### src/rtl/rst_sequencer.sv
// Staged reset release controller: holds all subsystems in reset, waits for PLL
// lock, then releases stage resets in ascending order with a fixed gap.
module rst_sequencer #(
  parameter int NUM_STAGES  = 3,
  parameter int HOLD_CYCLES = 16,
  parameter int STAGE_DELAY = 8
) (
  input  logic                  clk,
  input  logic                  rst,
  input  logic                  pll_lock,
  input  logic                  soft_rst,
  output logic [NUM_STAGES-1:0] stage_rst,
  output logic                  ready,
  output logic                  lock_lost,
  output logic [7:0]            lock_loss_cnt
);

  localparam int HOLD_W = (HOLD_CYCLES > 2) ? $clog2(HOLD_CYCLES) : 1;
  localparam int DLY_W  = (STAGE_DELAY > 2) ? $clog2(STAGE_DELAY) : 1;
  localparam int IDX_W  = (NUM_STAGES > 1) ? $clog2(NUM_STAGES + 1) : 1;

  localparam logic [HOLD_W-1:0] HOLD_LAST = HOLD_W'(HOLD_CYCLES - 1);
  localparam logic [DLY_W-1:0]  DLY_LAST  = DLY_W'(STAGE_DELAY - 1);
  localparam logic [IDX_W-1:0]  IDX_LAST  = IDX_W'(NUM_STAGES - 1);

  localparam logic [1:0] ST_HOLD      = 2'd0;
  localparam logic [1:0] ST_WAIT_LOCK = 2'd1;
  localparam logic [1:0] ST_RELEASE   = 2'd2;
  localparam logic [1:0] ST_RUN       = 2'd3;

  logic [1:0]            state_reg, state_next;
  logic [HOLD_W-1:0]     hold_cnt_reg, hold_cnt_next;
  logic [DLY_W-1:0]      dly_cnt_reg, dly_cnt_next;
  logic [IDX_W-1:0]      idx_reg, idx_next;
  logic [NUM_STAGES-1:0] stage_rst_reg, stage_rst_next;
  logic                  ready_reg, ready_next;
  logic                  lock_lost_reg, lock_lost_next;
  logic [7:0]            loss_cnt_reg, loss_cnt_next;
  logic                  sync_reg, lock_s_reg;
  logic                  abort;
  logic [NUM_STAGES-1:0] release_mask;

  // One-hot mask selecting the stage currently addressed by the release index.
  genvar gi;
  generate
    for (gi = 0; gi < NUM_STAGES; gi++) begin : g_release_mask
      assign release_mask[gi] = (idx_reg == IDX_W'(gi));
    end
  endgenerate

  assign abort = ((state_reg == ST_RELEASE) || (state_reg == ST_RUN)) &&
                 (soft_rst || !lock_s_reg);

  always_comb begin
    state_next     = state_reg;
    hold_cnt_next  = hold_cnt_reg;
    dly_cnt_next   = dly_cnt_reg;
    idx_next       = idx_reg;
    stage_rst_next = stage_rst_reg;
    ready_next     = ready_reg;
    lock_lost_next = 1'b0;
    loss_cnt_next  = loss_cnt_reg;

    if (abort) begin
      state_next     = ST_HOLD;
      hold_cnt_next  = '0;
      dly_cnt_next   = '0;
      idx_next       = '0;
      stage_rst_next = '1;
      ready_next     = 1'b0;
      // Only a pure lock loss is counted; a software restart never is.
      if (!soft_rst) begin
        lock_lost_next = 1'b1;
        if (loss_cnt_reg != 8'hFF) begin
          loss_cnt_next = loss_cnt_reg + 8'd1;
        end
      end
    end else begin
      case (state_reg)
        ST_HOLD: begin
          if (soft_rst) begin
            hold_cnt_next = '0;
          end else if (hold_cnt_reg == HOLD_LAST) begin
            hold_cnt_next = '0;
            state_next    = ST_WAIT_LOCK;
          end else begin
            hold_cnt_next = hold_cnt_reg + 1'b1;
          end
        end
        ST_WAIT_LOCK: begin
          if (soft_rst) begin
            state_next    = ST_HOLD;
            hold_cnt_next = '0;
          end else if (lock_s_reg) begin
            stage_rst_next = stage_rst_reg & ~release_mask;
            idx_next       = IDX_W'(1);
            dly_cnt_next   = '0;
            if (NUM_STAGES == 1) begin
              state_next = ST_RUN;
              ready_next = 1'b1;
            end else begin
              state_next = ST_RELEASE;
            end
          end
        end
        ST_RELEASE: begin
          if (dly_cnt_reg == DLY_LAST) begin
            stage_rst_next = stage_rst_reg & ~release_mask;
            dly_cnt_next   = '0;
            idx_next       = idx_reg + 1'b1;
            if (idx_reg == IDX_LAST) begin
              state_next = ST_RUN;
              ready_next = 1'b1;
            end
          end else begin
            dly_cnt_next = dly_cnt_reg + 1'b1;
          end
        end
        default: begin
          state_next = ST_RUN;
        end
      endcase
    end
  end

  always_ff @(posedge clk) begin
    if (rst) begin
      state_reg     <= ST_HOLD;
      hold_cnt_reg  <= '0;
      dly_cnt_reg   <= '0;
      idx_reg       <= '0;
      stage_rst_reg <= '1;
      ready_reg     <= 1'b0;
      lock_lost_reg <= 1'b0;
      loss_cnt_reg  <= 8'd0;
      sync_reg      <= 1'b0;
      lock_s_reg    <= 1'b0;
    end else begin
      state_reg     <= state_next;
      hold_cnt_reg  <= hold_cnt_next;
      dly_cnt_reg   <= dly_cnt_next;
      idx_reg       <= idx_next;
      stage_rst_reg <= stage_rst_next;
      ready_reg     <= ready_next;
      lock_lost_reg <= lock_lost_next;
      loss_cnt_reg  <= loss_cnt_next;
      sync_reg      <= pll_lock;
      lock_s_reg    <= sync_reg;
    end
  end

  assign stage_rst     = stage_rst_reg;
  assign ready         = ready_reg;
  assign lock_lost     = lock_lost_reg;
  assign lock_loss_cnt = loss_cnt_reg;

endmodule

### config.mk
export PLATFORM = ihp-sg13g2
export DESIGN_NAME = rst_sequencer
export DESIGN_NICKNAME = d
export VERILOG_FILES = /design/src/rtl/rst_sequencer.sv
export SDC_FILE = /design/constraint.sdc
export NUM_CORES = 1
export LEC_CHECK = 0
export BUFFER_PORTS_ARGS = -buffer_cell sg13g2_buf_2
export CORE_MARGIN = 17
export CORE_UTILIZATION = 50
export CTS_CLUSTER_SIZE = 8
export DETAILED_ROUTE_END_ITERATION = 16
export PLACE_DENSITY = 0.72
export SLEW_MARGIN = 10
export SYNTH_ARGS = -nofsm -noshare
export SYNTH_HDL_FRONTEND = slang
export SYNTH_SLANG_ARGS = --single-unit
export TNS_END_PERCENT = 30
### constraint.sdc
create_clock -name clk -period 1.26 [get_ports clk]
set_input_delay 0.126 -clock clk [delete_from_list [all_inputs] [get_ports clk]]
set_output_delay 0.126 -clock clk [all_outputs]
set_load 0.01 [all_outputs]
==> impl_results.md, run 1 <==
* Outcome: finished clean
* Die area at 10700 µm²
* Mapped Area at 2420 µm²
* First-pass GRT wire length at 6040 µm
* Routed len/inst at 18.6 µm
* Seq pwr share at 0.791
* Largest net degree at the start of global routing at 9
* Initial DRC Count at 62
* Metal4 WL post-DR at 55 µm
* Non-filler cells, final at 196
* CTS tree: done
* CTS Root Cell: buf_2
* CP top delay family: compound AO/OA/AOI/OAI gates
* Vias per cell at 5.70
* Congestion Overflow GR at 0
* Peak supply drop at 0.00317 V
* Num CTS Buffers at 5
* Port Buf Inserts at 16
* Setup WS pre-CTS at 277 ps
* Most frequent cells in the layout: 26 x dfrbpq_1, 26 x tiehi, 21 x buf_2
* Die width at 104 µm
* Hold WC Path Type: input pin to register
* Seq/Total Area, Yosys at 0.527
* Final setup margin at 257 ps
* Fmax at 997 MHz
* Num ports at 17
* Sw Pwr at 0.196 mW
* FF+latch count, synth at 26
* Vias in the first global route at 1112
* Core Region at 4440 µm²
* N_taps at 0
* Drt drc at 0
* Critical Path AT at 1080 ps
* CP endpoint kind: register
* Worst Tran Pin Value at 249 ps
* WL Metal2 at 1930 µm
* Post-Synthesis Cells at 147
* CTS Sinks at 26
* Worst path bufs/invs at 2
* Post-synth cell types at 30
* Num rows at 17
* Worst-skew pair later-pin latency at 200 ps
* R2r setup slk at 260 ps
* CP Cell Sequence: inv_1 > o21ai_1 > buf_1 > a21oi_1
* Detailed Route WL at 3650 µm
* H-tree depth at 2
* Clock Skews at 12.1 ps
* Count of pins over their slew limit at 0
* Syn avg cell area at 16.5 µm²
* Unrepaired setup endpoints after global routing: false
* Max stage delay on crit path at 280 ps
* HPWL Detailed at 2860 µm
* Leakage power at 113 nW
* Vias at 1117
* Setup CP Type: register to register
* Yosys warning total at 1
* Final worst-path cycle share at 0.796
* Layout Area Growth over Synthesis at 15.4%
* Placed insts at 189
* Antenna viol nets, final at 0
* Share of cells above drive strength 1 at 0.148
* Sw frac at 0.141
* GP Congestion at 0.454
* Max_cap viols at 0
* CTS clk-pin slew, worst paths at 80 ps
* Min Tclk post-route at 1000 ps
* GR Util All Layers at 0.0504
* Max reg flops at 8
* Final-layout fill cell count at 234
* Int Pwr at 1.19 mW
* Max-fanout violation count at 0
* Max clock buf depth at 2
* DR pass1 iterations at 4
* Rel. slew slack at 0.901
* Initial Utilization at 0.545
* Initial antenna violation count at 0
* Post-CTS Setup Inserts at 0
* Final Setup Violations at 0
* # diodes at 0
* Hold Vio Cnt, Final at 0
* Slowest cell on the critical path: dfrbpq_1
* Die Y at 104 µm
* Metal3 WL at 1670 µm
* Combinational power share at 0.029
* Layout net count at 200
* Cts repair resizes at 0
* Crit path required time at 1340 ps
* Hold-fix buffers at CTS at 0
* Setup TNS at 0 ps
* Crit-path max FO at 8
* Clock network power share at 0.180
* Critical path startpoint category: register
* P per Cell Area at 498 nW/µm²
==> cells in the mapped netlist (all sizes together) <==
library cell  instances  area [µm²]
a221oi                1        14.5
tiehi                 1        7.26
nand3                 9        81.6
a21o                  3        38.1
nor2b                 8        83.5
nor4                  2        21.8
nand4                 3        32.7
a21oi                22         210
inv                  10        54.4
o21ai                12         109
a22oi                 2        21.7
dfrbpq               26        1270
nor3                 11         107
and4                  2        30.8
or4                   1        14.5
nand2                 9        65.3
nand2b                4        36.3
nor2                  7        54.4
buf                   5        54.4
and3                  6        76.2
nand3b                1        12.7
and2                  1        9.07
or2                   1        9.07
==> logic make-up (layout without fill, tap and decap cells) <==
group | after synthesis | after routing | synth area share
DFF | 26 | 26 | 0.527
buffers and inverters | 15 | 39 | 0.0450
other | 1 | 26 | 0.00300
and+or+nand+nor | 65 | 65 | 0.263
AOI/OAI and AO/OA | 40 | 40 | 0.163
==> metrics by stage <==
step | area (µm²) | power, mW | hold WS, ps | util
2_1_floorplan | 2600 | 1.15 | 216 | -
3_3_place_gp | 2730 | 1.16 | 250 | 0.616
3_5_place_dp | 2730 | 1.16 | 249 | 0.616
4_1_cts | 2790 | 1.40 | 54.7 | 0.628
5_1_grt | 2790 | 1.43 | 45.1 | 0.628
6_report | 2790 | 1.39 | 64.5 | 0.628
==> area by class of cell <==
cell class | count | area (µm²) | share of cell area
Sequential cell | 26 | 1270 | 0.456
Multi-Input combinational cell | 105 | 1030 | 0.369
Timing Repair Buffer | 22 | 189 | 0.0676
Tie cell | 26 | 189 | 0.0676
Inverter | 10 | 54.4 | 0.0195
Clock buffer | 5 | 45.4 | 0.0163
Clock inverter | 2 | 10.9 | 0.00390
==> path summary, 6_finish.rpt <==
kind	start	to	depth (start not counted)
hold / removal	rst	lock_loss_cnt[7]$_SDFFE_PP0P_	2
setup reg to reg	state_reg[1]$_SDFFE_PP0P_	idx_reg[1]$_SDFFE_PP0P_	4
setup / recovery	state_reg[1]$_SDFFE_PP0P_	idx_reg[1]$_SDFFE_PP0P_	4
hold reg to reg	sync_reg$_SDFF_PP0_	lock_s_reg$_SDFF_PP0_	1
==> routing by layer <==
layer,share of wire,vias up,track usage
Metal1,-,609,-
Metal2,0.53,486,0.124
Metal3,0.46,22,0.0825
Metal4,0.015,0,0
Metal5,0,-,0
==> power by group through the flow <==
stage	Sequential, mW	Combinational [mW]	Clock, mW
after floorplan	1.12	0.0299	0
after global placement	1.12	0.0392	0
after detailed placement	1.12	0.0396	0
after CTS	1.10	0.0394	0.260
after global routing	1.09	0.0462	0.289
final	1.10	0.0402	0.250
No activity file was read; power rests on OpenSTA's default activity.
==> run 2: changes to the inputs <==
- PLACE_DENSITY: 0.72 -> 0.75
- clock period: 1.26 -> 0.82 ns (I/O delays scaled with it)
==> impl_results.md, run 2 (synthesis gave the netlist of run 1 again) <==
* Hold WC Path Type: input pin to register (unchanged)
* Rel. slew slack at 0.906 (was 0.901)
* FF-to-FF path depth at 4 (unchanged)
* Sw frac at 0.154 (was 0.141)
* Final instance area at 3250 µm² (was 2790 µm²)
* N_taps at 0 (unchanged)
* Final Setup Violations at 22 (was 0)
* Initial antenna violation count at 0 (unchanged)
* Routed len/inst at 20.7 µm (was 18.6 µm)
* H-tree depth at 2 (unchanged)
* Vias per cell at 5.50 (was 5.70)
* Metal4 global-route usage at 0.0132 (was 0)
* Max_cap viols at 0 (unchanged)
* Outcome: complete, but fails checks (was finished clean)
* Num CTS Buffers at 5 (unchanged)
* GP Congestion at 0.454 (about the same)
* Port Buf Inserts at 16 (unchanged)
* Critical Path AT at 980 ps (was 1080 ps)
* Clock network power share at 0.194 (was 0.180)
* Final-layout fill cell count at 214 (was 234)
* Initial Utilization at 0.545 (unchanged)
* Hold endpoint: state_reg[1]$_SDFFE_PP0P_ (was lock_loss_cnt[7]$_SDFFE_PP0P_)
* Worst Tran Pin Value at 237 ps (was 249 ps)
* Hold Crit Depth at 2 (unchanged)
* P per Cell Area at 675 nW/µm² (was 498 nW/µm²)
* Max reg flops at 8 (unchanged)
* Setup CP Type: register to register (unchanged)
* Die width at 104 µm (unchanged)
* DR pass1 iterations at 4 (unchanged)
* R2r setup slk at -80 ps (was 260 ps)
* Core Region at 4440 µm² (unchanged)
* Worst R2R Start: lock_s_reg$_SDFF_PP0_ (was state_reg[1]$_SDFFE_PP0P_)
* CTS tree: done (unchanged)
* CP endpoint kind: register (unchanged)
* Num ports at 17 (unchanged)
* Seq pwr share at 0.768 (was 0.791)
* Max-fanout violation count at 0 (unchanged)
* Num rows at 17 (unchanged)
* Antenna viol nets, final at 0 (unchanged)
* Final setup margin at -81.2 ps (was 257 ps)
* HPWL Detailed at 3620 µm (was 2860 µm)
* Sw Pwr at 0.338 mW (was 0.196 mW)
* Hold Vio Cnt, Final at 0 (unchanged)
* GR Util All Layers at 0.0663 (was 0.0504)
* Metal2 usage at 0.179 (was 0.124)
* CTS Root Cell: buf_2 (unchanged)
* Seq. cell area at 1290 µm² (was 1270 µm²)
* Congestion Overflow GR at 0 (unchanged)
* Unrepaired setup endpoints after global routing: true (was false)
* Int Pwr at 1.86 mW (was 1.19 mW)
* Drt drc at 0 (unchanged)
* Reg2reg end: lock_loss_cnt[7]$_SDFFE_PP0P_ (was idx_reg[1]$_SDFFE_PP0P_)
* Post-DP Area at 2980 µm² (was 2730 µm²)
* Clock Skews at 14.6 ps (was 12.1 ps)
* Initial DRC Count at 62 (unchanged)
* Setup WS pre-CTS at -71.0 ps (was 277 ps)
* First-pass GRT wire length at 7750 µm (was 6040 µm)
* GRT Metal3 Usage at 0.0872 (was 0.0825)
* Most frequent cells in the layout: 36 x buf_1, 32 x buf_2, 26 x tiehi (was 26 x dfrbpq_1, 26 x tiehi, 21 x buf_2)
* Fmax at 1110 MHz (was 997 MHz)
* Detailed Route WL at 4970 µm (was 3650 µm)
* Area of the multi-input gates at 1100 µm² (was 1030 µm²)
* Largest net degree at the start of global routing at 9 (unchanged)
* Die area at 10700 µm² (unchanged)
* Min Tclk post-route at 901 ps (was 1000 ps)
* Final worst-path cycle share at 1.10 (was 0.796)
* CTS clk-pin slew, worst paths at 90 ps (was 80 ps)
* Layout net count at 243 (was 200)
* Leakage power at 89.1 nW (was 113 nW)
* Crit path required time at 900 ps (was 1340 ps)
* Combinational power share at 0.038 (was 0.029)
* Count of pins over their slew limit at 0 (unchanged)
* Failing checks: negative setup slack
* Layout Area Growth over Synthesis at 34.4% (was 15.4%)
* Worst-skew pair later-pin latency at 220 ps (was 200 ps)
* CTS Sinks at 26 (unchanged)
* Share of cells above drive strength 1 at 0.254 (was 0.148)
* Critical path startpoint category: register (unchanged)
* Hold Crit Start: rst (unchanged)
* Peak supply drop at 0.00499 V (was 0.00317 V)
* Die Y at 104 µm (unchanged)
* # diodes at 0 (unchanged)
* Vias in the first global route at 1287 (was 1112)
* Vias at 1319 (was 1117)
* Commonest non-fill, non-tap cell in the layout: buf_1
* Max clock buf depth at 2 (unchanged)
* Gr busiest metal: Metal2 (unchanged)
* Crit-path max FO at 5 (was 8)
run 2: worst max path at each step:
stage                                  startpoint                             to  slack [ps]  cells past startpoint
floorplan           lock_loss_cnt[4]$_SDFFE_PP0P_  lock_loss_cnt[6]$_SDFFE_PP0P_         -40                      4
global placement        state_reg[1]$_SDFFE_PP0P_    dly_cnt_reg[2]$_SDFFE_PP0P_         -20                      4
detailed placement      state_reg[1]$_SDFFE_PP0P_   hold_cnt_reg[1]$_SDFFE_PP0P_         -70                      5
CTS                 lock_loss_cnt[4]$_SDFFE_PP0P_  lock_loss_cnt[6]$_SDFFE_PP0P_         -70                      4
global route        lock_loss_cnt[5]$_SDFFE_PP0P_  lock_loss_cnt[0]$_SDFFE_PP0P_        -150                      5
finish                      lock_s_reg$_SDFF_PP0_  lock_loss_cnt[7]$_SDFFE_PP0P_         -80                      4
run 2: metrics by stage:
step                      power [mW]  TNS [ps]  hold WS, ps  std cells  utilization
final                           2.19      -934         38.7        240        0.732
after floorplan                 1.77     -61.2          172        172            -
after global placement          1.79      -116          238        219        0.672
after detailed placement        1.80      -666          244        219        0.672
after global routing            2.26     -2090         16.7        240        0.732
after CTS                       2.19      -610         12.9        238        0.715
run 2: worst max-delay path: stages, from the launching register on:
cell and delay, ps:
dfrbpq_1 220, nor2_2 100, and4_2 240, nand3_1 120, a21oi_1 100
run 2: power groups by stage:
stage / logic, mW / clock network [mW] / registers [mW]
final: 0.0838 / 0.425 / 1.69
after global routing: 0.0931 / 0.492 / 1.68
after CTS: 0.0753 / 0.433 / 1.68
after detailed placement: 0.0721 / 0 / 1.72
after global placement: 0.0683 / 0 / 1.72
after floorplan: 0.0459 / 0 / 1.72
run 2: metal layers:
layer,vias up,routed length (µm)
Metal1,700,-
Metal2,566,2710
Metal3,53,1840
Metal4,0,413
Metal5,-,0
run 2: cell type report:
type                       count  area share
tie                           26      0.0581
inverter                      10      0.0173
multi-input combinational    105       0.339
sequential                    26       0.396
clock inverter                 2     0.00335
timing repair buffer          65       0.170
clock buffer                   6      0.0162
run 2: timing repair:
action / in CTS / in global routing
pin swaps: 16 / 15
setup buffers: 11 / 2
hold buffers: 0 / 1
endpoints found under the setup margin: 22 / 24
hold endpoints to repair: 0 / 1
resized for setup: 13 / 9
==> run 3: changes to the inputs <==
--- a/config.mk
+++ b/config.mk
@@ -13,3 +13,3 @@
 export PLACE_DENSITY = 0.75
-export SLEW_MARGIN = 10
+export SLEW_MARGIN = 25
 export SYNTH_ARGS = -nofsm -noshare
==> constraint.sdc (replaced) <==
create_clock -name clk -period 0.82 [get_ports clk]
set_input_delay 0.164 -clock clk [delete_from_list [all_inputs] [get_ports clk]]
set_output_delay 0.164 -clock clk [all_outputs]
set_load 0.01 [all_outputs]
==> impl_results.md, run 3 (synthesis gave the netlist of run 1 again) <==
* Outcome: complete, but fails checks (unchanged)
* Failing checks: negative setup slack (unchanged)
* Critical path startpoint category: register (unchanged)
* Fmax at 1110 MHz (about the same)
* Initial Utilization at 0.545 (unchanged)
* Non-filler cells, final at 243 (was 240)
* Sw Pwr at 0.325 mW (was 0.338 mW)
* Clock network power share at 0.188 (was 0.194)
* Min Tclk post-route at 905 ps (was 901 ps)
* Final instance area at 3310 µm² (was 3250 µm²)
* Die Y at 104 µm (unchanged)
* Congestion Overflow GR at 0 (unchanged)
* CTS Root Cell: buf_2 (unchanged)
* Hold Crit Depth at 2 (unchanged)
* Num ports at 17 (unchanged)
* Fin Hold WS at 91.3 ps (was 38.7 ps)
* Critical Path AT at 1010 ps (was 980 ps)
* CP most frequent cell: buf_1
* H-tree depth at 2 (unchanged)
* Worst Tran Pin Value at 192 ps (was 237 ps)
* Initial DRC Count at 71 (was 62)
* Final setup margin at -84.5 ps (was -81.2 ps)
* Reg2reg end: lock_loss_cnt[3]$_SDFFE_PP0P_ (was lock_loss_cnt[7]$_SDFFE_PP0P_)
* Largest net degree at the start of global routing at 9 (unchanged)
* CTS tree: done (unchanged)
* First-pass GRT wire length at 7380 µm (was 7750 µm)
* Hold-fix buffers at CTS at 0 (unchanged)
* Metal2 usage at 0.171 (was 0.179)
* Max_cap viols at 0 (unchanged)
* Hold Crit Start: pll_lock (was rst)
* Hold WC Path Type: input pin to register (unchanged)
* Initial antenna violation count at 0 (unchanged)
* Die width at 104 µm (unchanged)
* Vias per cell at 5.49 (was 5.50)
* Vias in the first global route at 1273 (was 1287)
* CP Cell Sequence: buf_1 > nand3_1 > buf_1 > nor4_2 > nor3_2 (was nor2_2 > and4_2 > nand3_1 > a21oi_1)
* Worst-skew pair later-pin latency at 220 ps (about the same)
* N_taps at 0 (unchanged)
* Drt drc at 0 (unchanged)
* Metal3 WL at 1880 µm (was 1840 µm)
* Final worst-path cycle share at 1.10 (about the same)
* Max stage delay on crit path at 250 ps (was 240 ps)
* CTS clk-pin slew, worst paths at 80 ps (was 90 ps)
* Max reg flops at 8 (unchanged)
* HPWL Detailed at 3520 µm (was 3620 µm)
* GP Congestion at 0.452 (was 0.454)
* Unrepaired setup endpoints after global routing: true (unchanged)
* Routed len/inst at 19.8 µm (was 20.7 µm)
* Gr busiest metal: Metal2 (unchanged)
* CTS Sinks at 26 (unchanged)
* Total chip power at 2.19 mW (about the same)
* Peak supply drop at 0.00396 V (was 0.00499 V)
* Layout net count at 246 (was 243)
* Count of pins over their slew limit at 0 (unchanged)
* DR pass1 iterations at 4 (unchanged)
* WL Metal2 at 2730 µm (was 2710 µm)
* GRT Metal3 Usage at 0.0859 (was 0.0872)
* Num CTS Buffers at 5 (unchanged)
* Hold Vio Cnt, Final at 0 (unchanged)
* Setup WS pre-CTS at -95.5 ps (was -71.0 ps)
* GR Util All Layers at 0.0625 (was 0.0663)
* Crit-path max FO at 8 (was 5)
* R2r setup slk at -80 ps (about the same)
* Int Pwr at 1.86 mW (about the same)
* Max clock buf depth at 2 (unchanged)
* Seq pwr share at 0.772 (was 0.768)
* Clock Skews at 12.2 ps (was 14.6 ps)
* CP endpoint kind: register (unchanged)
* Final Setup Violations at 22 (unchanged)
* Share of cells above drive strength 1 at 0.280 (was 0.254)
* Crit path required time at 930 ps (was 900 ps)
* Vias at 1335 (was 1319)
* Commonest non-fill, non-tap cell in the layout: buf_1 (unchanged)
* Rel. slew slack at 0.923 (was 0.906)
* Combinational power share at 0.040 (was 0.038)
* Placed insts at 220 (was 219)
* Antenna viol nets, final at 0 (unchanged)
* Hold endpoint: sync_reg$_SDFF_PP0_ (was state_reg[1]$_SDFFE_PP0P_)
* Leakage power at 88.8 nW (was 89.1 nW)
* Port Buf Inserts at 16 (unchanged)
* FF-to-FF path depth at 5 (was 4)
* Metal4 global-route usage at 0.00544 (was 0.0132)
* Detailed Route WL at 4810 µm (was 4970 µm)
* Num rows at 17 (unchanged)
* Most frequent cells in the layout: 39 x buf_1, 30 x buf_2, 26 x tiehi (was 36 x buf_1, 32 x buf_2, 26 x tiehi)
* Final-layout fill cell count at 201 (was 214)
* Area of the multi-input gates at 1120 µm² (was 1100 µm²)
* Seq. cell area at 1290 µm² (about the same)
* # diodes at 0 (unchanged)
* P per Cell Area at 661 nW/µm² (was 675 nW/µm²)
* Core Region at 4440 µm² (unchanged)
* Die area at 10700 µm² (unchanged)
* Post-DP Area at 2980 µm² (about the same)
* Worst R2R Start: state_reg[1]$_SDFFE_PP0P_ (was lock_s_reg$_SDFF_PP0_)
* Slowest cell on the critical path: dfrbpq_2 (was and4_2)
* Sw frac at 0.149 (was 0.154)
* Metal4 WL post-DR at 197 µm (was 413 µm)
* Layout Area Growth over Synthesis at 36.8% (was 34.4%)
* Max-fanout violation count at 0 (unchanged)
* Setup CP Type: register to register (unchanged)
[run 3: cell types whose count changed in the layout (fill, tap and decap cells not counted), sizes merged]
cell / before / now
buf: 70 / 74
dlygate4sd3: 1 / 0
[run 3: what timing repair did]
item                       in CTS  in global routing
pin swaps                      13                 13
setup endpoints to repair      26                 30
setup buffers                   8                  7
gates resized for setup        17                 17
[run 3: how the worst max path moves through the flow]
stage,end,from,cells past startpoint,slack [ps]
after global placement,lock_loss_cnt[6]$_SDFFE_PP0P_,soft_rst,5,-60
after floorplan,lock_loss_cnt[6]$_SDFFE_PP0P_,lock_loss_cnt[4]$_SDFFE_PP0P_,4,-40
after detailed placement,lock_loss_cnt[6]$_SDFFE_PP0P_,soft_rst,5,-100
final,lock_loss_cnt[3]$_SDFFE_PP0P_,state_reg[1]$_SDFFE_PP0P_,5,-80
after CTS,lock_loss_cnt[6]$_SDFFE_PP0P_,lock_loss_cnt[3]$_SDFFE_PP0P_,4,-70
after global routing,lock_loss_cnt[3]$_SDFFE_PP0P_,state_reg[1]$_SDFFE_PP0P_,5,-150
[run 3: metrics by stage]
step / util / TNS, ps
after floorplan: - / -61.2
after global placement: 0.671 / -806
after detailed placement: 0.671 / -1390
after CTS: 0.714 / -630
after global routing: 0.745 / -2270
final: 0.745 / -912
[run 3: per-layer routing]
layer	part of all wire	vias to the layer above
Metal2	0.57	592
Metal1	-	702
Metal4	0.041	0
Metal3	0.39	41
Metal5	0	-
[run 3: critical path: cells and delay by family, from the launching register on]
| family | cells | cell delay, ps |
|---|---|---|
| buf+inv | 2 | 210 |
| flops | 1 | 250 |
| simple gates | 3 | 330 |
[run 3: cell type report]
type / instances / share of cell area
clock inverter: 2 / 0.00329
sequential: 26 / 0.389
multi-input combinational: 105 / 0.338
timing repair buffer: 68 / 0.179
tie: 26 / 0.0570
inverter: 10 / 0.0175
clock buffer: 6 / 0.0159
[run 3: power groups by stage]
stage               Combinational [mW]  Sequential, mW  Clock, mW
floorplan                       0.0459            1.72          0
global placement                0.0712            1.72          0
detailed placement              0.0738            1.72          0
CTS                             0.0813            1.69      0.420
global route                    0.0975            1.68      0.478
finish                          0.0870            1.69      0.411
